The PDK used here is ASAP7 with modified .lib files: the timing, capacitance and power values were changed, while the .lef, .gds and wire RC files are unchanged. All results below are for the modified .lib, and differ from what the original PDK gives.

===== src/rtl/otf_sd_converter_pkg.sv =====
// Shared definitions for the on-the-fly signed-digit converter.
//   SD_*       : (dp,dn) digit encodings; 2'b11 is a redundant zero
//   state_t    : converter FSM state encoding
//   sd_digit_t : one signed digit as delivered by the redundant adder stage
//   clog2      : bits needed to count 0..v-1
package otf_sd_converter_pkg;

  localparam logic [1:0] SD_POS  = 2'b10;
  localparam logic [1:0] SD_NEG  = 2'b01;
  localparam logic [1:0] SD_ZERO = 2'b00;

  typedef enum logic [1:0] {
    ST_IDLE = 2'd0,
    ST_ACC  = 2'd1,
    ST_DONE = 2'd2
  } state_t;

  typedef struct packed {
    logic dp;
    logic dn;
  } sd_digit_t;

  // Number of bits required to hold values 0..v-1 (at least 1).
  function automatic int unsigned clog2(input int unsigned v);
    int unsigned r;
    r = 1;
    for (int i = 0; i < 32; i++) begin
      if (((v - 1) >> i) != 0) r = i + 1;
    end
    return r;
  endfunction

endpackage


===== src/rtl/otf_sd_converter_if.sv =====
// Digit-in / result-out bundle of the on-the-fly converter.
//   master : digit source (drives start, din_valid, dp, dn; sees busy, done, q)
//   slave  : converter side
interface otf_sd_converter_if #(
  parameter int unsigned NDIG = 8
) ();

  logic            start;
  logic            din_valid;
  logic            dp;
  logic            dn;
  logic            busy;
  logic            done;
  logic [NDIG:0]   q;

  modport master (
    output start, din_valid, dp, dn,
    input  busy, done, q
  );

  modport slave (
    input  start, din_valid, dp, dn,
    output busy, done, q
  );

endinterface


===== src/rtl/otf_sd_converter_qqm_cell.sv =====
// Q/QM next-value mux of the on-the-fly conversion (purely combinational).
//   q, qm      : current Q and QM (QM == Q-1)
//   digit      : signed digit being appended
//   q_next_c   : Q after appending the digit
//   qm_next_c  : QM after appending the digit
module otf_qqm_cell
  import otf_sd_converter_pkg::*;
#(
  parameter int unsigned W = 9
) (
  input  logic [W-1:0] q,
  input  logic [W-1:0] qm,
  input  sd_digit_t    digit,
  output logic [W-1:0] q_next_c,
  output logic [W-1:0] qm_next_c
);

  logic [W-1:0] q2;
  logic [W-1:0] qm2;

  assign q2  = q << 1;
  assign qm2 = qm << 1;

  // Append the digit; a negative digit borrows, so Q is rebuilt from QM.
  always_comb begin
    q_next_c  = q2;
    qm_next_c = qm2 | W'(1);
    case ({digit.dp, digit.dn})
      SD_POS: begin
        q_next_c  = q2 | W'(1);
        qm_next_c = q2;
      end
      SD_NEG: begin
        q_next_c  = qm2 | W'(1);
        qm_next_c = qm2;
      end
      default: ;
    endcase
  end

endmodule


===== src/rtl/otf_sd_converter.sv =====
// Digit-serial on-the-fly converter: radix-2 signed digits (MSB first) to an
// NDIG+1 bit two's-complement result without a final carry-propagate add.
//   clk, rst : clock, synchronous active-high reset
//   bus      : slave side of otf_sd_converter_if
//              start/din_valid/dp/dn in; busy, done (1-cycle pulse), q out
module otf_sd_converter
  import otf_sd_converter_pkg::*;
#(
  parameter int unsigned NDIG = 8
) (
  input logic               clk,
  input logic               rst,
  otf_sd_converter_if.slave bus
);

  localparam int unsigned W  = NDIG + 1;
  localparam int unsigned CW = clog2(NDIG);

  state_t         state_r;
  state_t         state_next;
  logic [W-1:0]   q_r;
  logic [W-1:0]   qm_r;
  logic [W-1:0]   q_next_c;
  logic [W-1:0]   qm_next_c;
  logic [CW-1:0]  cnt_r;
  sd_digit_t      digit_c;
  logic           consume_c;
  logic           last_c;
  logic           busy_next_c;
  logic           done_next_c;

  assign digit_c   = {bus.dp, bus.dn};
  // start always wins over a digit arriving in the same cycle
  assign consume_c = (state_r == ST_ACC) && bus.din_valid && !bus.start;
  assign last_c    = consume_c && (cnt_r == CW'(NDIG - 1));

  otf_qqm_cell #(.W(W)) u_cell (
    .q         (q_r),
    .qm        (qm_r),
    .digit     (digit_c),
    .q_next_c  (q_next_c),
    .qm_next_c (qm_next_c)
  );

  // State register; busy/done are registered copies of the state decode.
  always_ff @(posedge clk) begin
    if (rst) begin
      state_r  <= ST_IDLE;
      bus.busy <= 1'b0;
      bus.done <= 1'b0;
    end else begin
      state_r  <= state_next;
      bus.busy <= busy_next_c;
      bus.done <= done_next_c;
    end
  end

  // Next-state logic.
  always_comb begin
    state_next = state_r;
    if (bus.start) begin
      state_next = ST_ACC;
    end else begin
      case (state_r)
        ST_IDLE: state_next = ST_IDLE;
        ST_ACC:  if (last_c) state_next = ST_DONE;
        ST_DONE: state_next = ST_IDLE;
        default: state_next = ST_IDLE;
      endcase
    end
  end

  // Output decode of the upcoming state.
  always_comb begin
    busy_next_c = 1'b0;
    done_next_c = 1'b0;
    case (state_next)
      ST_ACC:  busy_next_c = 1'b1;
      ST_DONE: done_next_c = 1'b1;
      default: ;
    endcase
  end

  // Q/QM accumulators, digit counter and result register.
  always_ff @(posedge clk) begin
    if (rst) begin
      q_r   <= '0;
      qm_r  <= '1;
      cnt_r <= '0;
      bus.q <= '0;
    end else if (bus.start) begin
      q_r   <= '0;
      qm_r  <= '1;
      cnt_r <= '0;
    end else if (consume_c) begin
      q_r   <= q_next_c;
      qm_r  <= qm_next_c;
      cnt_r <= cnt_r + CW'(1);
      if (last_c) bus.q <= q_next_c;
    end
  end

endmodule


===== src/flat_wrapper.sv =====
// flat-port wrapper written by rule: the top's interface ports become plain ports
module otf_sd_converter_flat import otf_sd_converter_pkg::*;
#(
  parameter int unsigned NDIG = 8
)
  (clk, rst, bus_start, bus_din_valid, bus_dp, bus_dn, bus_busy, bus_done, bus_q);
  otf_sd_converter_if #(.NDIG(NDIG)) bus_i ();
  input logic clk;
  input logic rst;
  input wire logic [$bits(bus_i.start)-1:0] bus_start;
  input wire logic [$bits(bus_i.din_valid)-1:0] bus_din_valid;
  input wire logic [$bits(bus_i.dp)-1:0] bus_dp;
  input wire logic [$bits(bus_i.dn)-1:0] bus_dn;
  output wire logic [$bits(bus_i.busy)-1:0] bus_busy;
  output wire logic [$bits(bus_i.done)-1:0] bus_done;
  output wire logic [$bits(bus_i.q)-1:0] bus_q;
  assign bus_i.start = bus_start;
  assign bus_i.din_valid = bus_din_valid;
  assign bus_i.dp = bus_dp;
  assign bus_i.dn = bus_dn;
  assign bus_busy = bus_i.busy;
  assign bus_done = bus_i.done;
  assign bus_q = bus_i.q;
  otf_sd_converter #(.NDIG(NDIG)) u_core (.clk(clk), .rst(rst), .bus(bus_i));
endmodule

===== config.mk =====
export PLATFORM = asap7
export DESIGN_NAME = otf_sd_converter_flat
export DESIGN_NICKNAME = d
export VERILOG_FILES = /design/src/rtl/otf_sd_converter_pkg.sv /design/src/rtl/otf_sd_converter_if.sv /design/src/rtl/otf_sd_converter_qqm_cell.sv /design/src/rtl/otf_sd_converter.sv /design/src/flat_wrapper.sv
export SDC_FILE = /design/constraint.sdc
export NUM_CORES = 1
export LEC_CHECK = 0
export BC_NLDM_LIB_FILES = /design/modified/asap7sc7p5t_AO_RVT_FF_nldm_211120.lib /design/modified/asap7sc7p5t_INVBUF_RVT_FF_nldm_220122.lib /design/modified/asap7sc7p5t_OA_RVT_FF_nldm_211120.lib /design/modified/asap7sc7p5t_SIMPLE_RVT_FF_nldm_211120.lib /design/modified/asap7sc7p5t_SEQ_RVT_FF_nldm_220123.lib
export BUFFER_PORTS_ARGS = -buffer_cell BUFx2_ASAP7_75t_R
export CAP_MARGIN = 20
export CORE_UTILIZATION = 50
export CORNER = BC
export DETAILED_ROUTE_END_ITERATION = 10
export HOLD_SLACK_MARGIN = 15.0
export PLACE_DENSITY_LB_ADDON = 0.08
export SYNTH_ARGS = -nofsm -noshare
export SYNTH_HDL_FRONTEND = slang
export SYNTH_SLANG_ARGS = --single-unit

===== constraint.sdc =====
# times in ps, capacitances in fF
create_clock -name clk -period 167 [get_ports clk]
set_input_delay 16.7 -clock clk [delete_from_list [all_inputs] [get_ports clk]]
set_output_delay 16.7 -clock clk [all_outputs]
set_load 1 [all_outputs]

===== asap7_excerpts/config.mk =====
# Some lines of asap7/config.mk
# The design's config.mk overrides what is set with ?=.
export DONT_USE_CELLS          = *x1p*_ASAP7* *xp*_ASAP7*
export DONT_USE_CELLS          += SDF* ICG*
export IO_PLACER_H             ?= M4
export IO_PLACER_V             ?= M5
export PLACE_DENSITY ?= 0.60
export MIN_ROUTING_LAYER       ?= M2
export MIN_CLK_ROUTING_LAYER   ?= M4
export MAX_ROUTING_LAYER       ?= M7

===== asap7_excerpts/tech.lef =====
# Some lines of asap7/lef/asap7_tech_1x_201209.lef
LAYER M2
  TYPE ROUTING ;
  DIRECTION HORIZONTAL ;
  WIDTH 0.018 ;
  PITCH 0.045 0.036 ;
END M2
LAYER M3
  TYPE ROUTING ;
  DIRECTION VERTICAL ;
  PITCH 0.036 ;
  WIDTH 0.018 ;
END M3
LAYER M4
  TYPE ROUTING ;
  DIRECTION HORIZONTAL ;
  PITCH 0.048 ;
  WIDTH 0.024 ;
END M4
LAYER M5
  TYPE ROUTING ;
  DIRECTION VERTICAL ;
  PITCH 0.048 ;
  WIDTH 0.024 ;
END M5
LAYER M6
  TYPE ROUTING ;
  DIRECTION HORIZONTAL ;
  PITCH 0.064 ;
  WIDTH 0.032 ;
END M6
LAYER M7
  TYPE ROUTING ;
  DIRECTION VERTICAL ;
  PITCH 0.064 ;
  WIDTH 0.032 ;
  TYPE ROUTING ;
  DIRECTION VERTICAL ;
END M7
# Some lines of asap7/lef/asap7sc7p5t_28_R_1x_220121a.lef
SITE asap7sc7p5t
  CLASS CORE ;
  SIZE 0.054 BY 0.270 ;
END asap7sc7p5t

===== asap7_excerpts/setRC.tcl =====
# Some lines of asap7/setRC.tcl
# kohm/um and fF/um, for estimates until the routed wires are extracted.
set_layer_rc -layer M2 -resistance 4.62311E-02 -capacitance 1.84542E-01
set_layer_rc -layer M3 -resistance 3.63251E-02 -capacitance 1.53955E-01
set_layer_rc -layer M4 -resistance 2.03083E-02 -capacitance 1.89434E-01
set_layer_rc -layer M5 -resistance 1.93005E-02 -capacitance 1.71593E-01
set_layer_rc -layer M6 -resistance 1.18619E-02 -capacitance 1.76146E-01
set_layer_rc -layer M7 -resistance 1.25311E-02 -capacitance 1.47030E-01
set_wire_rc -signal -resistance 3.23151E-02 -capacitance 1.73323E-01
set_wire_rc -clock -resistance 5.13971E-02 -capacitance 1.44549E-01

===== asap7_excerpts/modified/cells.lib =====
/* modified .lib: these are not the original PDK's values */
/* An excerpt, not the whole library; the values are the modified ones that the flow read. Cells:
   for some kinds of gate, the type with the most instances after synthesis of the first run. Some
   cells of the worst setup path after layout of the first run are included. Some of that path's
   arcs have their delay table, with only the index points near the path's slews and loads. Of an
   arc's conditions, only those that set its delay on the path are kept. Further tables are
   examples, with their first few index points only. Units and nominal conditions, the same in each
   file, are given once. Other cells, attributes and tables are omitted. */
/* /design/modified/asap7sc7p5t_AO_RVT_FF_nldm_211120.lib (modified) */
library (asap7sc7p5t_AO_RVT_FF_nldm_211120) {
  delay_model : table_lookup;
  capacitive_load_unit (1,ff);
  leakage_power_unit : "1pW";
  time_unit : "1ps";
  voltage_unit : "1V";
  input_threshold_pct_fall : 50;
  input_threshold_pct_rise : 50;
  nom_voltage : 0.77;
  output_threshold_pct_fall : 50;
  output_threshold_pct_rise : 50;
  slew_lower_threshold_pct_fall : 10;
  slew_lower_threshold_pct_rise : 10;
  slew_upper_threshold_pct_fall : 90;
  slew_upper_threshold_pct_rise : 90;
  lu_table_template (delay_template_7x7_x1) {
    variable_1 : input_net_transition;
    variable_2 : total_output_net_capacitance;
  }
  cell (AOI21x1_ASAP7_75t_R) {
    area : 0.11664;
    leakage_power () {
      value : 31.5091;
    }
    pin (Y) {
      direction : output;
      function : "(!A1 * !B) + (!A2 * !B)";
      max_capacitance : 23.04;
      timing () {
        related_pin : "A1";
        timing_sense : negative_unate;
        timing_type : combinational;
        cell_rise (delay_template_7x7_x1) {
          index_1 ("5, 10, 20");
          index_2 ("0.36, 0.72, 1.44");
          values ( \
            "3.64057, 4.27267, 5.47704", \
            "4.21409, 4.9168, 6.14203", \
            "4.99877, 5.8079, 7.25247" \
          );
        }
      }
    }
    pin (A1) {
      direction : input;
      capacitance : 1.28938;
    }
    pin (A2) {
      direction : input;
      capacitance : 1.13336;
    }
    pin (B) {
      direction : input;
      capacitance : 1.29128;
    }
  }
}
/* /design/modified/asap7sc7p5t_INVBUF_RVT_FF_nldm_220122.lib (modified) */
library (asap7sc7p5t_INVBUF_RVT_FF_nldm_211120) {
  lu_table_template (delay_template_7x7_x1) {
    variable_1 : input_net_transition;
    variable_2 : total_output_net_capacitance;
  }
  cell (BUFx2_ASAP7_75t_R) {
    area : 0.0729;
    leakage_power () {
      value : 40.0102;
    }
    pin (Y) {
      direction : output;
      function : "A";
      max_capacitance : 92.16;
    }
    pin (A) {
      direction : input;
      capacitance : 0.496256;
    }
  }
  cell (BUFx3_ASAP7_75t_R) {
    area : 0.08748;
    pin (Y) {
      direction : output;
      function : "A";
      max_capacitance : 92.16;
      timing () {
        related_pin : "A";
        timing_sense : positive_unate;
        timing_type : combinational;
        cell_fall (delay_template_7x7_x1) {
          index_1 ("5, 10, 20");
          index_2 ("11.52, 23.04, 46.08");
          values ( \
            "15.9748, 22.782, 36.2046", \
            "17.1825, 23.9999, 37.4286", \
            "19.5063, 26.3182, 39.7327" \
          );
        }
      }
    }
    pin (A) {
      direction : input;
      capacitance : 0.596421;
    }
  }
  cell (INVx1_ASAP7_75t_R) {
    area : 0.04374;
    leakage_power () {
      value : 16.9604;
    }
    pin (Y) {
      direction : output;
      function : "!A";
      max_capacitance : 46.08;
      timing () {
        related_pin : "A";
        timing_sense : negative_unate;
        timing_type : combinational;
        cell_rise (delay_template_7x7_x1) {
          index_1 ("5, 10");
          index_2 ("0.72, 1.44, 2.88");
          values ( \
            "3.86104, 5.32916, 8.20395", \
            "4.9598, 6.57931, 9.44115" \
          );
        }
      }
    }
    pin (A) {
      direction : input;
      capacitance : 0.587996;
    }
  }
}
/* /design/modified/asap7sc7p5t_OA_RVT_FF_nldm_211120.lib (modified) */
library (asap7sc7p5t_OA_RVT_FF_nldm_211120) {
  lu_table_template (delay_template_7x7_x1) {
    variable_1 : input_net_transition;
    variable_2 : total_output_net_capacitance;
  }
  power_lut_template (power_template_7x7_x1) {
    variable_1 : input_transition_time;
    variable_2 : total_output_net_capacitance;
  }
  cell (OA211x2_ASAP7_75t_R) {
    area : 0.11664;
    leakage_power () {
      value : 47.2441;
    }
    pin (Y) {
      direction : output;
      function : "(A1 * B * C) + (A2 * B * C)";
      max_capacitance : 92.16;
      timing () {
        related_pin : "B";
        timing_sense : positive_unate;
        timing_type : combinational;
        when : "(A1 * !A2 * C)";
        cell_rise (delay_template_7x7_x1) {
          index_1 ("5, 10");
          index_2 ("1.44, 2.88");
          values ( \
            "15.7884, 18.0586", \
            "16.5937, 18.8632" \
          );
        }
      }
      internal_power () {
        related_pin : "C";
        when : "(!A1 * A2 * B)";
        rise_power (power_template_7x7_x1) {
          index_1 ("5, 10, 20");
          index_2 ("1.44, 2.88, 5.76");
          values ( \
            "0.174147, 0.1787, 0.185707", \
            "0.172532, 0.176931, 0.183998", \
            "0.170528, 0.174244, 0.176411" \
          );
        }
      }
    }
    pin (A1) {
      direction : input;
      capacitance : 0.465403;
    }
    pin (A2) {
      direction : input;
      capacitance : 0.49056;
    }
    pin (B) {
      direction : input;
      capacitance : 0.375835;
    }
    pin (C) {
      direction : input;
      capacitance : 0.384644;
    }
  }
}
/* /design/modified/asap7sc7p5t_SIMPLE_RVT_FF_nldm_211120.lib (modified) */
library (asap7sc7p5t_SIMPLE_RVT_FF_nldm_250407) {
  lu_table_template (delay_template_7x7) {
    variable_1 : input_net_transition;
    variable_2 : total_output_net_capacitance;
  }
  power_lut_template (power_template_7x7) {
    variable_1 : input_transition_time;
    variable_2 : total_output_net_capacitance;
  }
  cell (AND3x1_ASAP7_75t_R) {
    area : 0.08748;
    cell_leakage_power : 34.8204;
    leakage_power () {
      value : 34.8204;
    }
    pin (Y) {
      direction : output;
      function : "(A * B * C)";
      max_capacitance : 46.08;
      timing () {
        related_pin : "A";
        timing_sense : positive_unate;
        timing_type : combinational;
        cell_rise (delay_template_7x7) {
          index_1 ("5, 10, 20");
          index_2 ("0.72, 1.44, 2.88");
          values ( \
            "10.262, 11.9299, 14.7778", \
            "11.0801, 12.7387, 15.5822", \
            "12.7018, 14.3691, 17.2216" \
          );
        }
      }
    }
    pin (A) {
      direction : input;
      capacitance : 0.672922;
    }
    pin (B) {
      direction : input;
      capacitance : 0.63082;
    }
    pin (C) {
      direction : input;
      capacitance : 0.66478;
    }
  }
  cell (NAND2x1_ASAP7_75t_R) {
    area : 0.08748;
    cell_leakage_power : 51.116;
    leakage_power () {
      value : 51.116;
    }
    pin (Y) {
      direction : output;
      function : "(!A) + (!B)";
      max_capacitance : 46.08;
      timing () {
        related_pin : "B";
        timing_sense : negative_unate;
        timing_type : combinational;
        cell_rise (delay_template_7x7) {
          index_1 ("20, 40");
          index_2 ("0.72, 1.44");
          values ( \
            "8.23788, 10.5288", \
            "10.9304, 13.9318" \
          );
        }
      }
      internal_power () {
        related_pin : "B";
        rise_power (power_template_7x7) {
          index_1 ("5, 10, 20");
          index_2 ("0.72, 1.44, 2.88");
          values ( \
            "0.181294, 0.198213, 0.213694", \
            "0.165351, 0.18003, 0.197104", \
            "0.159715, 0.168496, 0.180277" \
          );
        }
      }
    }
    pin (A) {
      direction : input;
      capacitance : 0.917133;
    }
    pin (B) {
      direction : input;
      capacitance : 0.918467;
    }
  }
  cell (NOR2x1_ASAP7_75t_R) {
    area : 0.08748;
    cell_leakage_power : 16.5142;
    leakage_power () {
      value : 16.5142;
    }
    pin (Y) {
      direction : output;
      function : "(!A * !B)";
      max_capacitance : 46.08;
      timing () {
        related_pin : "A";
        timing_sense : negative_unate;
        timing_type : combinational;
        cell_rise (delay_template_7x7) {
          index_1 ("5, 10, 20");
          index_2 ("0.72, 1.44, 2.88");
          values ( \
            "7.20765, 9.21438, 13.1393", \
            "8.5023, 10.5731, 14.5176", \
            "10.1702, 12.6392, 17.0222" \
          );
        }
      }
    }
    pin (A) {
      direction : input;
      capacitance : 0.81708;
    }
    pin (B) {
      direction : input;
      capacitance : 0.828143;
    }
  }
  cell (OR3x1_ASAP7_75t_R) {
    area : 0.08748;
    pin (Y) {
      direction : output;
      function : "(A) + (B) + (C)";
      max_capacitance : 46.08;
      timing () {
        related_pin : "C";
        timing_sense : positive_unate;
        timing_type : combinational;
        cell_fall (delay_template_7x7) {
          index_1 ("20, 40");
          index_2 ("0.72, 1.44");
          values ( \
            "18.9849, 21.1561", \
            "21.1534, 23.3962" \
          );
        }
      }
    }
    pin (A) {
      direction : input;
      capacitance : 0.555641;
    }
    pin (B) {
      direction : input;
      capacitance : 0.521209;
    }
    pin (C) {
      direction : input;
      capacitance : 0.549328;
    }
  }
  cell (OR4x1_ASAP7_75t_R) {
    area : 0.10206;
    cell_leakage_power : 28.6818;
    leakage_power () {
      value : 28.6818;
    }
    pin (Y) {
      direction : output;
      function : "(A) + (B) + (C) + (D)";
      max_capacitance : 46.08;
    }
    pin (A) {
      direction : input;
      capacitance : 0.558391;
    }
    pin (B) {
      direction : input;
      capacitance : 0.521598;
    }
    pin (C) {
      direction : input;
      capacitance : 0.520484;
    }
    pin (D) {
      direction : input;
      capacitance : 0.535877;
    }
  }
  cell (OR5x1_ASAP7_75t_R) {
    area : 0.11664;
    pin (Y) {
      direction : output;
      function : "(A) + (B) + (C) + (D) + (E)";
      max_capacitance : 46.08;
      timing () {
        related_pin : "E";
        timing_sense : positive_unate;
        timing_type : combinational;
        cell_fall (delay_template_7x7) {
          index_1 ("5, 10");
          index_2 ("0.72, 1.44, 2.88");
          values ( \
            "26.7821, 29.4809, 33.8597", \
            "27.4923, 30.1844, 34.5726" \
          );
        }
      }
    }
    pin (A) {
      direction : input;
      capacitance : 0.482239;
    }
    pin (B) {
      direction : input;
      capacitance : 0.444106;
    }
    pin (C) {
      direction : input;
      capacitance : 0.442403;
    }
    pin (D) {
      direction : input;
      capacitance : 0.442748;
    }
    pin (E) {
      direction : input;
      capacitance : 0.477402;
    }
  }
  cell (XNOR2x2_ASAP7_75t_R) {
    area : 0.16038;
    cell_leakage_power : 87.9881;
    leakage_power () {
      value : 87.9881;
    }
    pin (Y) {
      direction : output;
      function : "(A * B) + (!A * !B)";
      max_capacitance : 92.16;
      timing () {
        related_pin : "A";
        timing_sense : non_unate;
        timing_type : combinational;
        cell_rise (delay_template_7x7) {
          index_1 ("5, 10, 20");
          index_2 ("1.44, 2.88");
          values ( \
            "16.3809, 18.1721", \
            "17.2937, 19.0892", \
            "18.8912, 20.6844" \
          );
        }
      }
    }
    pin (A) {
      direction : input;
      capacitance : 0.865792;
    }
    pin (B) {
      direction : input;
      capacitance : 0.811472;
    }
  }
}
/* /design/modified/asap7sc7p5t_SEQ_RVT_FF_nldm_220123.lib (modified) */
library (asap7sc7p5t_SEQ_RVT_FF_nldm_220123) {
  lu_table_template (delay_template_7x7) {
    variable_1 : input_net_transition;
    variable_2 : total_output_net_capacitance;
  }
  power_lut_template (passive_power_template_7x1) {
    variable_1 : input_transition_time;
  }
  cell (DFFHQNx1_ASAP7_75t_R) {
    area : 0.2916;
    leakage_power () {
      value : 55.7583;
    }
    pin (QN) {
      direction : output;
      function : "IQN";
      max_capacitance : 46.08;
      timing () {
        related_pin : "CLK";
        timing_sense : non_unate;
        timing_type : rising_edge;
        cell_fall (delay_template_7x7) {
          index_1 ("10, 20");
          index_2 ("2.88, 5.76");
          values ( \
            "37.9236, 45.7195", \
            "40.3083, 48.1068" \
          );
        }
      }
    }
    pin (CLK) {
      direction : input;
      capacitance : 0.469809;
      internal_power () {
        when : "(!D * !QN)";
        fall_power (passive_power_template_7x1) {
          index_1 ("5, 10");
          values ( \
            "0.678842, 0.673363" \
          );
        }
      }
    }
    pin (D) {
      direction : input;
      capacitance : 0.559215;
    }
    ff (IQN,IQNN) {
      clocked_on : "CLK";
      next_state : "!D";
    }
  }
}

(results with the modified .lib)
After elaboration in Yosys (flattened, before gate mapping) --
Index checks and enable logic that the tools add are counted.
Word-level totals: RAM bits 0, bits of input ports 6, latch bits 0, logic and storage cells 28, memory bits (read-only) 0, output and inout bits 11, memories kept 0, register bits 32
Operators by class: multiply operators 0, bitwise logic cells 1, multiplexer cells 7, $add $sub $neg 1, shifts and indexed selects 0, order comparisons 0, eq/ne operators 6, divide/modulo/power cells 0, reduce and logical (&&, ||, !) cells 6
Operator list (count):
- $pmux W9 S2 | 1
- $pmux W8 S2 | 1
- $eq A2 B1 Y1 const B | 3
- $mux W2 | 3
- $eq A2 B2 Y1 const B | 2
- $add A3 B1 Y3 const B | 1
- $eq A3 B3 Y1 const B | 1
- $logic_and A1 B1 Y1 | 3
- $reduce_and A3 Y1 | 1
- $mux W1 | 2
- $reduce_or A2 Y1 | 1
- $logic_not A1 Y1 | 1
- $not A1 Y1 | 1

Longest topological paths before layout --
Gate-level depths: netlist of the first run.
depth in word-level cells 9, mapped depth 7, gate-level depth less buffers 4

Hierarchy --
Synthesis of the first run repeated with hierarchy kept, for this count alone.
Second synthesis, totals: cells, all modules 208, area, all modules 25.136 um^2
Modules (own cells, without submodules):
- otf_sd_converter | cells each 168, times used 1, area an instance 20.966 um^2, sequential area each 9.331 um^2
- otf_qqm_cell | cells each 40, times used 1, area an instance 4.170 um^2, sequential area each 0.000 um^2

Worst setup path before layout of the first run --
No wires, ideal clock.
kind flip-flop to flip-flop, start register u_core.cnt_r[0], end register, netlist name u_core.bus.q[1], stages on the path, launching flop included 7, setup slack 23.9 ps, arrival 130.2 ps, setup time 12.9 ps, clock period less this slack 143.1 ps, path buffers 2, required time 154.1 ps, path through DFFHQNx1 OR3x1 OR5x1 BUFx6f NAND2x1 OA211x2 BUFx6f
Between the ends: longest elaborated chain between the ends 3
RTL lines:
- start, declared | RTL line otf_sd_converter.sv:25 | logic [CW-1:0] cnt_r;
- start signal, assigned | RTL line otf_sd_converter.sv:98 | cnt_r <= cnt_r + CW'(1);
- $eq A3 B3 Y1 | RTL line otf_sd_converter.sv:35 | assign last_c = consume_c && (cnt_r == CW'(NDIG - 1));
- $logic_and A1 B1 Y1 | RTL line otf_sd_converter.sv:35
- $reduce_and A3 Y1 (no source line)
Every way passes these cells. A chain may end at the register's enable or synchronous reset.

Worst setup path after layout of the first run --
start register u_core.cnt_r[0], end register, netlist name u_core.bus.q[5]
Between the ends: longest elaborated chain between the ends 3
RTL lines (RTL line):
- $eq A3 B3 Y1 | otf_sd_converter.sv:35
- $logic_and A1 B1 Y1 | otf_sd_converter.sv:35
- $reduce_and A3 Y1 (no source line)
Every way passes these cells.

The excerpt's cells in the synthesized netlist of the first run --
Cells by type:
- DFFHQNx1 | count 30, area 8.748 um^2
- OA211x2 | count 18, area 2.100 um^2
- NAND2x1 | count 17, area 1.487 um^2
- BUFx2 | count 17, area 1.239 um^2
- INVx1 | count 16, area 0.700 um^2
- AND3x1 | count 15, area 1.312 um^2
- NOR2x1 | count 9, area 0.787 um^2
- OR4x1 | count 8, area 0.816 um^2
- AOI21x1 | count 7, area 0.816 um^2
- BUFx3 | count 2, area 0.175 um^2
- XNOR2x2 | count 1, area 0.160 um^2
- OR5x1 | count 1, area 0.117 um^2
- OR3x1 | count 1, area 0.087 um^2
- types not in the excerpt (11) | count 30, area 3.966 um^2
- total | count 172, area 22.512 um^2

Worst setup path after layout of the first run, arc by arc --
With extracted wires. A load is pins plus wire; the timer also models wire resistance, so a delay can differ from the table's value at that load.
Launch: kind flip-flop to flip-flop, clock arrival at the launching flip-flop 26.4 ps
Arc by arc:
- DFFHQNx1 | timing arc CLK->QN, transitions rise->fall, input wire delay 0.0 ps, slew at the input 16.8 ps, load capacitance 3.42 fF, arc delay 40.9 ps, output arrival 67.3 ps
- OR3x1 | timing arc C->Y, transitions fall->fall, input wire delay 0.2 ps, slew at the input 24.6 ps, load capacitance 0.66 fF, arc delay 19.3 ps, output arrival 86.8 ps
- OR5x1 | timing arc E->Y, transitions fall->fall, input wire delay 0.1 ps, slew at the input 7.1 ps, load capacitance 0.63 fF, arc delay 26.7 ps, output arrival 113.6 ps
- BUFx3 | timing arc A->Y, transitions fall->fall, input wire delay 0.0 ps, slew at the input 9.0 ps, load capacitance 16.64 fF, arc delay 18.7 ps, output arrival 132.4 ps
- NAND2x1 | timing arc B->Y, transitions fall->rise, input wire delay 2.7 ps, slew at the input 26.2 ps, load capacitance 0.66 fF, arc delay 8.9 ps, output arrival 143.9 ps
- OA211x2 | timing arc B->Y, transitions rise->rise, input wire delay 0.1 ps, slew at the input 9.6 ps, load capacitance 0.66 fF, arc delay 15.3 ps, output arrival 159.3 ps
End of the path: arrival 159.3 ps, required time 186.4 ps, setup slack 27.0 ps

(results with the modified .lib)
==> results of run 1 <==
kinds of logic after synthesis:
family                    share of synthesized area (%)
buffers and inverters                              15.5
and+or+nand+nor                                    22.3
xor gates and xnor gates                           1.42
AOI/OAI and AO/OA                                  21.9
DFF                                                38.9
where the power goes:
part | leakage, nW | switching, mW | total, mW | internal [mW]
combinational | 4.07 | 0.0278 | 0.0420 | 0.0142
clock | 0.336 | 0.0927 | 0.172 | 0.0798
sequential | 1.71 | 0.00338 | 0.259 | 0.255
synth_stat cells:
cell       n  share of area (%)
AOI211x1   6                4.7
BUFx6f     9                5.8
XOR2x2     1               0.71
OAI21x1    5                2.6
AND2x2     1               0.39
OA21x2     2               0.91
OR2x2      1               0.39
INVx2      1               0.26
INVx1     16                3.1
NAND2x2    1               0.65
OR4x1      8                3.6
BUFx3      2               0.78
AO21x1     2               0.78
XNOR2x2    1               0.71
OR3x1      1               0.39
OA211x2   18                9.3
AOI21x1    7                3.6
NAND2x1   17                6.6
AND4x1     1               0.45
DFFHQNx1  30                 39
AND3x1    15                5.8
BUFx2     17                5.5
NOR2x1     9                3.5
OR5x1      1               0.52
per-layer routing:
metal | part of all wire (%) | global-route usage, %
M4 | 7.8 | 2.86
M3 | 44 | 10.4
M5 | 2.9 | 1.98
M7 | 0 | 0
M2 | 45 | 14.2
M6 | 0 | 0
area by class of cell:
| class | instances | area (µm²) | share of cell area [%] |
|---|---|---|---|
| tap | 48 | 1.40 | 5.92 |
| clock inverter | 1 | 0.0729 | 0.308 |
| multi-input combinational | 97 | 10.3 | 43.5 |
| sequential | 30 | 8.75 | 37.0 |
| clock buffer | 7 | 0.831 | 3.51 |
| timing repair buffer | 21 | 1.56 | 6.60 |
| inverter | 17 | 0.758 | 3.21 |
worst reg2reg max path, stage delays in order (launching register included):
cell and delay [ps]:
DFFHQNx1 41, OR3x1 19, OR5x1 27, BUFx3 19, NAND2x1 12, OA211x2 15
timing repair:
item / CTS / global route
setup buffers: 0 / 0
hold buffers: 3 / 0
endpoints found under the hold margin: 9 / 0
sequential cells by signal (all words and copies together) (netlist names):
signal and count:
u_core.bus.q 9, u_core.q_r 8, u_core.qm_r 8, u_core.cnt_r 3, u_core.bus.busy 1, u_core.state_r 1
through the flow:
stage / total power [mW] / hold WS [ps] / instances / worst slack (ps) / util (%)
floorplan: 0.303 / 28.9 / 172 / 23.9 / -
global placement: 0.309 / 31.7 / 210 / 29.3 / 52.3
detailed placement: 0.309 / 32.0 / 210 / 25.8 / 52.3
CTS: 0.475 / 18.7 / 221 / 27.7 / 54.9
global route: 0.484 / 18.0 / 221 / 22.4 / 54.9
finish: 0.473 / 18.4 / 221 / 27.0 / 54.9
worst paths after layout:
path	cells after the start	to	from	slack, ps
min	4	u_core.state_r[1]	rst	18
min reg2reg	1	u_core.qm_r[0]	u_core.qm_r[0]	32
max	5	u_core.bus.q[5]	u_core.cnt_r[0]	27
max reg2reg	5	u_core.bus.q[5]	u_core.cnt_r[0]	27
==> out/summary.md, run 1 <==
The number of cells produced by synthesis is 172. The maximum fanout along the worst path is 21. Setup violations remaining at the end of the flow were counted as 0. The clock-pin slew reported for the worst setup and hold paths after clock tree synthesis was 17 ps.

Setup repair after global routing left no endpoint under its margin. The total overflow left after global routing is 0. The worst-case IR drop observed on VDD is 2.96 mV. The tools report the category of the worst setup path launch point as a flip-flop. Once the floorplan was initialized, standard cells occupied 52.3% of the core. The slowest stage of the critical path is the DFFHQNx1 cell.

The run gives 22.5 µm² as the instance area at placement. The leading cell type in the layout, fill and taps excluded was DFFHQNx1. The detailed-route via count is 1354, and the die extent in y is 8.71 µm. The tools report the sum of M4 wire segment lengths after detailed routing as 27 µm. The area growth from synthesis to layout is 5.05%.

The critical path class is reg2reg. The number of antenna diodes in the final layout is 0. Max-cap violations in this run came to 0. The die covers 75.8 µm². Walking the worst path, the cells encountered are OR3x1 -> OR5x1 -> BUFx3 -> NAND2x1 -> OA211x2. The count of final max-slew check failures was 0. Post-CTS repair changed the size of 0 cells. The die is 8.71 µm wide.

The proportion of layout cells with a drive suffix above 1 works out to 31.8%. For this run, the top clock speed supported by timing is 7.14 GHz. The final clock period utilization by the worst path is 83.8%.

The synthesis warning total was 1; the count of different cell masters after synthesis was 24. For this run, the post-layout net count is 178. The run gives 2 as the buffer depth of the longest clock path. The category of the worst setup path capture point is a flip-flop. Dividing the synthesized area by the synthesized cell count gives 0.131 µm². The pin slew with the least headroom to its limit was 47.4 ps. The final critical-path required period is 140 ps.

In the global route stage, overall resource usage came out at 6.01%. For the aggregate negative setup slack, the log shows 0 ps. Entering global routing, the biggest net connects 22 pins. The first detailed-routing pass ran for 2 iterations. The routed design has 345 µm of wire. Port buffering added 16 buffers.

For this block, wires on M2 add up to 156 µm. The wire length per cell after detailed routing works out to 1.56 µm. For this design, the sink count on the clock tree is 30. The tools report the number of global-route vias before repair as 1259. The run finished with clean final reports. The first global-routing pass estimated 587 µm of wire.

The combined buffer and inverter count along the critical path works out to 1. For this block, the initial DRC count from the detailed router was 12. The number of routed nets with antenna violations is 0, and the number of hold violations in the final report is 0. In this run the worst hold path is classified as in2reg.

The top cell types in the final layout, fill and taps aside, are DFFHQNx1 (30), BUFx2 (24), OA211x2 (18). TritonCTS built the clock tree. Summing every instance area after synthesis gives 22.5 µm². The H-tree was split into 2 levels.

The layout has 237 filler cells. The half-perimeter wire length after placement was 249 µm. The standby leakage power is 6.12 nW.

M3 wire length: 151 µm. Total power divided by cell area: 20000 mW/mm². The run gives 0.487 as the weighted congestion reported at the end of routability-driven placement. In the routed design, unresolved DRC markers number 0.

The logs give 23.6 µm² for the final design area excluding fillers and 43.0 µm² for the area of the core region. Clock skew on the completed layout was measured at 2.57 ps. The tree is rooted in a BUFx2.

Among cell families on the critical path, the largest total delay comes from simple AND/OR/NAND/NOR gates. The row count was 24. Sequential cells were found to cover 38.9% of the synthesized design area. The register bit total from synthesis works out to 30. The number of primary I/O pins was 17.

The largest single stage delay on the critical path is 41 ps. Synthesis produced a netlist with a net count of 178. For the worst setup path, the data arrival time is 159 ps.

TritonCTS created 5 clock buffers. Using the TritonRoute via totals, the vias-per-cell ratio works out to 6.13. Data on the critical path is required at its endpoint by 186 ps. The run gives 85.2% as the worst slew margin relative to its limit. The clock latency reported for the late side of the worst-skew pair came out at 27 ps.
Note: power is estimated with default switching activity, not from simulation.
==> inputs of run 2 (changes only) <==
==> constraint.sdc (replaced) <==
# times in ps, capacitances in fF
create_clock -name clk -period 130 [get_ports clk]
set_input_delay 13 -clock clk [delete_from_list [all_inputs] [get_ports clk]]
set_output_delay 13 -clock clk [all_outputs]
set_load 1 [all_outputs]
(results with the modified .lib)
==> run 2 against run 1 <==
Cell count grew 5.0%. Critical endpoint is now u_core.bus.q[6]. Count of clock-buffer cells in the layout grew 1. Largest power group unchanged. Register-to-register slack lost 22 ps. Sequential share of layout area shrank 1.4 points. Largest cell class unchanged.
==> out/summary.md, run 2 (synthesized netlist as in run 1, its figures left out) <==
The flow ran to the end, and the final reports show no timing, DRC or antenna violations. Counting flops per register, the top entry is u_core.bus.q. The global-route usage over all layers is 6.11%, and the count of input and output buffers is 16. After routing the design area is 24.6 µm².

The number of global-route vias before repair is 1368. The wire length per cell after detailed routing works out to 1.49 µm. TritonCTS created 5 clock buffers. Critical hold path startpoint: rst. Of the cells placed in the final design, the portion with a size suffix greater than 1 is 35.9%.

The repair_antennas step left the layout with diodes totalling 0. TritonCTS built the clock tree. The largest registers in the layout are u_core.bus.q x9, u_core.q_r x8, u_core.qm_r x8.

The first global-routing pass estimated 603 µm of wire. The count of nets after finishing was 189; the H-tree depth was 2. The part of the power in the clock network was 33.1%; the clock latency reported for the late side of the worst-skew pair was 26 ps. The completed layout was analyzed and its total power is 0.583 mW. The logs give 0 for the number of instances resized during post-cts repair and 345 µm for the total detailed-routing wirelength. During I/O placement, the number of pins put on the boundary was 17.

For this design, the sink count on the clock tree is 30. Timing would allow up to 7.98 GHz. Clock tree synthesis selected as its root buffer the cell BUFx2. In this run the critical register-to-register path is launched from u_core.cnt_r[2].

The floorplan step set the die width to 8.71 µm. Routability-driven placement finished with a final weighted congestion of 0.494. The routed layout has 1403 vias. The logs give 75.8 µm² for the area enclosed by the die boundary and 6.73 nW for the standby leakage power. For the worst slew margin relative to its limit, the log shows 86.4%. The die extent in y was 8.71 µm. Area added between synthesis and finish: 9.13%.

The clock passes through at most 2 buffers. For the worst setup path, the data arrival time is 145 ps. The layout has 235 filler cells.

The final critical-path required period was 125 ps; the cell internal power dissipation was 0.433 mW. The remaining design rule violation count is 0, and the total of max-cap violations is 0. Detailed routing placed a total of 156 µm of wire on M3. The register with the most flip-flops in the layout has 9 of them.

In this run the worst hold path is classified as in2reg. Summed over all nets, wire length on M4 after detailed routing comes to 27 µm. The final clock period utilization by the worst path is 96.4%.

After detailed routing, the wire length on M2 is 152 µm. After clock tree synthesis, the clock-pin slew on the worst setup and hold paths is 15 ps. STA classifies the critical path endpoint as a flip-flop.

At the pin with the least slew margin, the transition time is 43.7 ps. Entering global routing, the biggest net connects 25 pins. Using the TritonRoute via totals, the vias-per-cell ratio works out to 6.05. The total area inside the core boundary comes to 43.0 µm². Worst supply voltage drop on vdd: 6.21 mV. Number of placed instances, taps included: 216. The category of the worst setup path launch point was a flip-flop. The library cell used most frequently in the layout, excluding fill and tap cells, is DFFHQNx1.

The tools report the number of DRC markers after the initial detailed-route iteration as 15. The count of nets left with antenna violations once routing finished came out at 0. The top cell types in the final layout, fill and taps aside, are DFFHQNx1 (30), BUFx2 (28), OA211x2 (18). Setup repair after global routing left no endpoint under its margin.

Net switching is 25.6% of the power. Total global routing overflow: 0. In this run the worst setup path begins at u_core.cnt_r[2]. After the flow finishes, the layout carries non-filler instances totaling 232. The number of hold violations in the final report was 0; the net switching component of the power was 0.149 mW. The count of final max-slew check failures came out at 0.

The wire-length estimate of the detail-placed layout is 255 µm. Number of optimization iterations in the first detailed-route pass: 4. The logs give 57.1% for the sequential group share of total power and 52.3% for the starting density of the core.

Clock skew on the completed layout was measured at 2.02 ps. The run gives 9.7% as the combinational group share of total power. For this design the ratio of total power to cell area is 23700 mW/mm². Instance area at placement: 23.2 µm². Required arrival time at the worst endpoint: 149 ps. The logs give 0 for the setup violation total in the final timing report and 24 for the row count.

In this run the worst path has a maximum fanout of 10. The critical path class was reg2reg.
## run 2: timing repair
item / 4_1_cts / 5_1_grt
hold buffers: 5 / 0
setup endpoints to repair: 0 / 8
setup buffers: 0 / 2
endpoints found under the hold margin: 11 / 0
## run 2: final timing paths
path | endpoint | slack (ps) | depth (start not counted)
setup / recovery | u_core.bus.q[6] | 5 | 5
hold / removal | u_core.state_r[1] | 17 | 4
setup reg to reg | u_core.bus.q[6] | 5 | 5
hold reg to reg | u_core.qm_r[0] | 32 | 1
## run 2: power groups by stage
stage,clock network (mW),logic [mW],registers (mW)
CTS,0.199,0.0567,0.333
floorplan,0,0.0467,0.344
global route,0.209,0.0602,0.333
finish,0.193,0.0566,0.333
detailed placement,0,0.0543,0.344
global placement,0,0.0541,0.344
## run 2: layout make-up
cell class	instances	area (µm²)	area share (%)
well taps	48	1.40	5.70
repair buffers	32	2.60	10.6
inverters	17	0.758	3.09
clock buffers	8	0.787	3.20
multi-input cells	97	10.3	41.8
flip-flops and latches	30	8.75	35.6
## run 2: layer usage
metal,global-route usage (%),share of wire [%],vias up
M1,-,-,593
M2,14.0,44,747
M3,11.1,45,51
M4,2.70,7.8,12
M5,2.09,2.6,0
M6,0,0,0
M7,0,0,-
## run 2: through the flow
step | hold WS [ps] | TNS [ps] | worst slack, ps | util [%]
detailed placement | 29.6 | -5.18 | -1.14 | 53.8
CTS | 15.7 | 0 | 1.69 | 56.5
finish | 16.9 | 0 | 4.74 | 57.1
global placement | 29.9 | 0 | 1.13 | 53.8
floorplan | 25.2 | -100 | -12.5 | -
global route | 15.6 | 0 | 0.246 | 57.1
## run 2: worst max-delay path, cell delays in order (launching register included)
cell and delay [ps]:
DFFHQNx1 34, OR3x1 18, OR5x1 30, BUFx6f 14, NAND2x1 6, OA211x2 15
==> inputs of run 3 (changes only) <==
==> constraint.sdc (replaced) <==
# times in ps, capacitances in fF
create_clock -name clk -period 140 [get_ports clk]
set_input_delay 14 -clock clk [delete_from_list [all_inputs] [get_ports clk]]
set_output_delay 14 -clock clk [all_outputs]
set_load 1 [all_outputs]
(results with the modified .lib)
==> run 3 against run 2 <==
Setup slack gained 6.5 ps. First-iteration DRC count grew to 3.7 times the previous value. Register-to-register slack improved by 6 ps. Wire length down 0.58%. Die area is the same. Flip-flop and latch count unchanged. Utilization down 0.98 points. Clock skew rose by 0.092 ps. Cell count down 2.2%. Largest cell class unchanged. Largest power group unchanged.
==> out/summary.md, run 3 (synthesized netlist as in run 1, its figures left out) <==
The worst setup path is of the reg2reg kind. The count of input and output buffers is 16, and the total detailed-routing wirelength is 343 µm. The critical path arrival is 148 ps, and the total stage count of the critical path is 5.

Leading cell type in the layout, fill and taps excluded: DFFHQNx1. The number of primary I/O pins is 17, and the wire length per cell after detailed routing is 1.51 µm. The half-perimeter wire length after placement was 243 µm; the number of clock sinks was 30.

The maximum fanout along the worst path is 21. The largest registers in the layout are u_core.bus.q x9, u_core.q_r x8, u_core.qm_r x8. The tree is rooted in a BUFx2. The total power divided by cell area is 22500 mW/mm². For this run, the top clock speed supported by timing is 7.76 GHz. In this run the core area contains 24 standard-cell rows. After global routing the overflow that remains totals 0. The largest stage delay on the critical path was 36 ps.

On the final layout, the worst clock skew is 2.11 ps. The number of global-route vias before repair was 1309. Net switching component of the power: 0.141 mW.

The area taken by flip-flops and latches is 8.75 µm², and the final design area excluding fillers is 24.1 µm². In this run the cell area measured after placement is 23.0 µm². Largest delay contributor family on the critical path: simple AND/OR/NAND/NOR gates.

Number of optimization iterations in the first detailed-route pass: 3. Leaving out fill and tap cells, the most frequent cells in the layout are DFFHQNx1 (30), BUFx2 (27), OA211x2 (18). The count of final max-slew check failures came out at 0.

The cell internal power dissipation is 0.402 mW. In this run the post-CTS setup repair buffer count came out at 0. The number of cells on the worst reg-to-reg path is 5.

For this run, the total global-route usage over all layers was measured as 6.01%. STA classifies the critical path startpoint as a flip-flop. Setup violations remaining at the end of the flow were counted as 0.

The buffer depth of the longest clock path was 2; the combined buffer and inverter count along the critical path was 1. For this run, the post-layout net count is 184. The most flop-heavy register is u_core.bus.q. The logs give 10.3 µm² for the area of combinational cells with multiple inputs and 0 ps for the aggregate negative setup slack. Among all stages on the critical path, the largest delay is contributed by DFFHQNx1. Sequential group share of total power: 57.0%. The proportion of layout cells with a drive suffix above 1 was 34.1%.

Of the available clock period, the critical path in the final layout requires 92.0%. The worst-case IR drop observed on VDD is 3.76 mV. The run finished with clean final reports. At the placement stage, the worst setup path has a slack of 10.2 ps. The run gives 0.490 as the weighted congestion reported at the end of routability-driven placement. The clock reaches the later pin of the worst-skew pair after 26 ps. The horizontal die dimension works out to 8.71 µm. Relative to the synthesized area, the layout overhead comes to 7.25%. The tools report the starting density of the core as 52.3%.

The worst setup path is captured at a flip-flop. The smallest clock period supported by the final layout is computed as 129 ps. Buffers inserted during clock tree synthesis total 5. The routed layout has 1414 vias.

The number of standard cells in the final layout excluding fillers is 227, and the area enclosed by the die boundary is 75.8 µm². After detailed placement, the design holds a cell count of 214. The remaining design rule violation count was 0. The run gives 2 as the H-tree depth.

The first global-routing pass estimated 588 µm of wire. Setup repair after global routing left no endpoint under its margin. The run gives 0 as the total of max-cap violations. For flop-to-flop paths, the worst setup slack is 11 ps.

In this run the static leakage power is 6.43 nW. The signal on the critical path passes through OR3x1 -> OR5x1 -> BUFx6f -> NAND2x1 -> OA211x2. The count of nets left with antenna violations once routing finished came out at 0.

The fraction of power spent switching nets came out at 25.9%. For the maximum number of pins on one net before global-route repair, the log shows 25. The combinational group share of total power was 9.7%. The register with the most flip-flops in the layout has 9 of them. The filler cell count in the final layout was 220; the post-route worst setup slack was 11.2 ps. Along the worst hold path, the cell count comes to 4.

The antenna diode instance count was 0. The number of instances resized during post-cts repair was 0; the die extent in y was 8.71 µm. The clock network is responsible for 33.3% of the overall power.

The number of vias per cell was 6.23; the area of the core region was 43.0 µm². TritonCTS built the clock tree. The tightest min-delay check is of the in2reg type. For the pin with the worst max-slew slack, the measured transition is 44.9 ps.

The required arrival time at the worst endpoint came out at 160 ps. The clock-pin slew reported for the worst setup and hold paths after clock tree synthesis came out at 15 ps. The hold slack was 17.8 ps; the worst slew margin relative to its limit was 86.0%. The number of hold violations in the final report was 0. The total of hold buffers inserted after clock tree synthesis came out at 4.

For the number of DRC markers after the initial detailed-route iteration, the log shows 56.
==> run 3: power by group through the flow <==
stage          Sequential (mW)  Combinational (mW)  Clock [mW]
2_1_floorplan            0.319              0.0430           0
5_1_grt                  0.309              0.0554       0.195
3_5_place_dp             0.319              0.0501           0
3_3_place_gp             0.319              0.0499           0
6_report                 0.309              0.0527       0.181
4_1_cts                  0.309              0.0520       0.184
==> run 3: cell type report <==
type                    count  area share, %
well taps                  48           5.80
repair buffers             27           9.00
clock buffers               8           3.26
multi-input cells          97           42.6
flip-flops and latches     30           36.2
inverters                  17           3.14
==> run 3: path summary, 6_finish.rpt <==
| kind | startpoint | to |
|---|---|---|
| hold reg to reg | u_core.qm_r[0] | u_core.qm_r[0] |
| setup reg to reg | u_core.cnt_r[2] | u_core.bus.q[7] |
| hold / removal | rst | u_core.state_r[1] |
| setup / recovery | u_core.cnt_r[2] | u_core.bus.q[7] |
==> run 3: tightest hold or removal path, stage by stage <==
cell    delay, ps
BUFx2           7
BUFx2          14
BUFx2          11
NOR2x1          7
==> run 3: layer usage <==
| metal | vias up | routed length [µm] | track usage, % | part of all wire [%] |
|---|---|---|---|---|
| M7 | - | 0 | 0 | 0 |
| M6 | 0 | 0 | 0 | 0 |
| M5 | 0 | 11 | 2.55 | 3.2 |
| M4 | 15 | 31 | 2.86 | 9.0 |
| M3 | 70 | 150 | 10.5 | 44 |
| M2 | 746 | 149 | 13.6 | 43 |
| M1 | 583 | - | - | - |
==> run 3: through the flow <==
step	util, %	total power, mW
5_1_grt	56.1	0.559
4_1_cts	55.9	0.545
2_1_floorplan	-	0.362
3_3_place_gp	53.4	0.369
3_5_place_dp	53.4	0.369
6_report	56.1	0.543
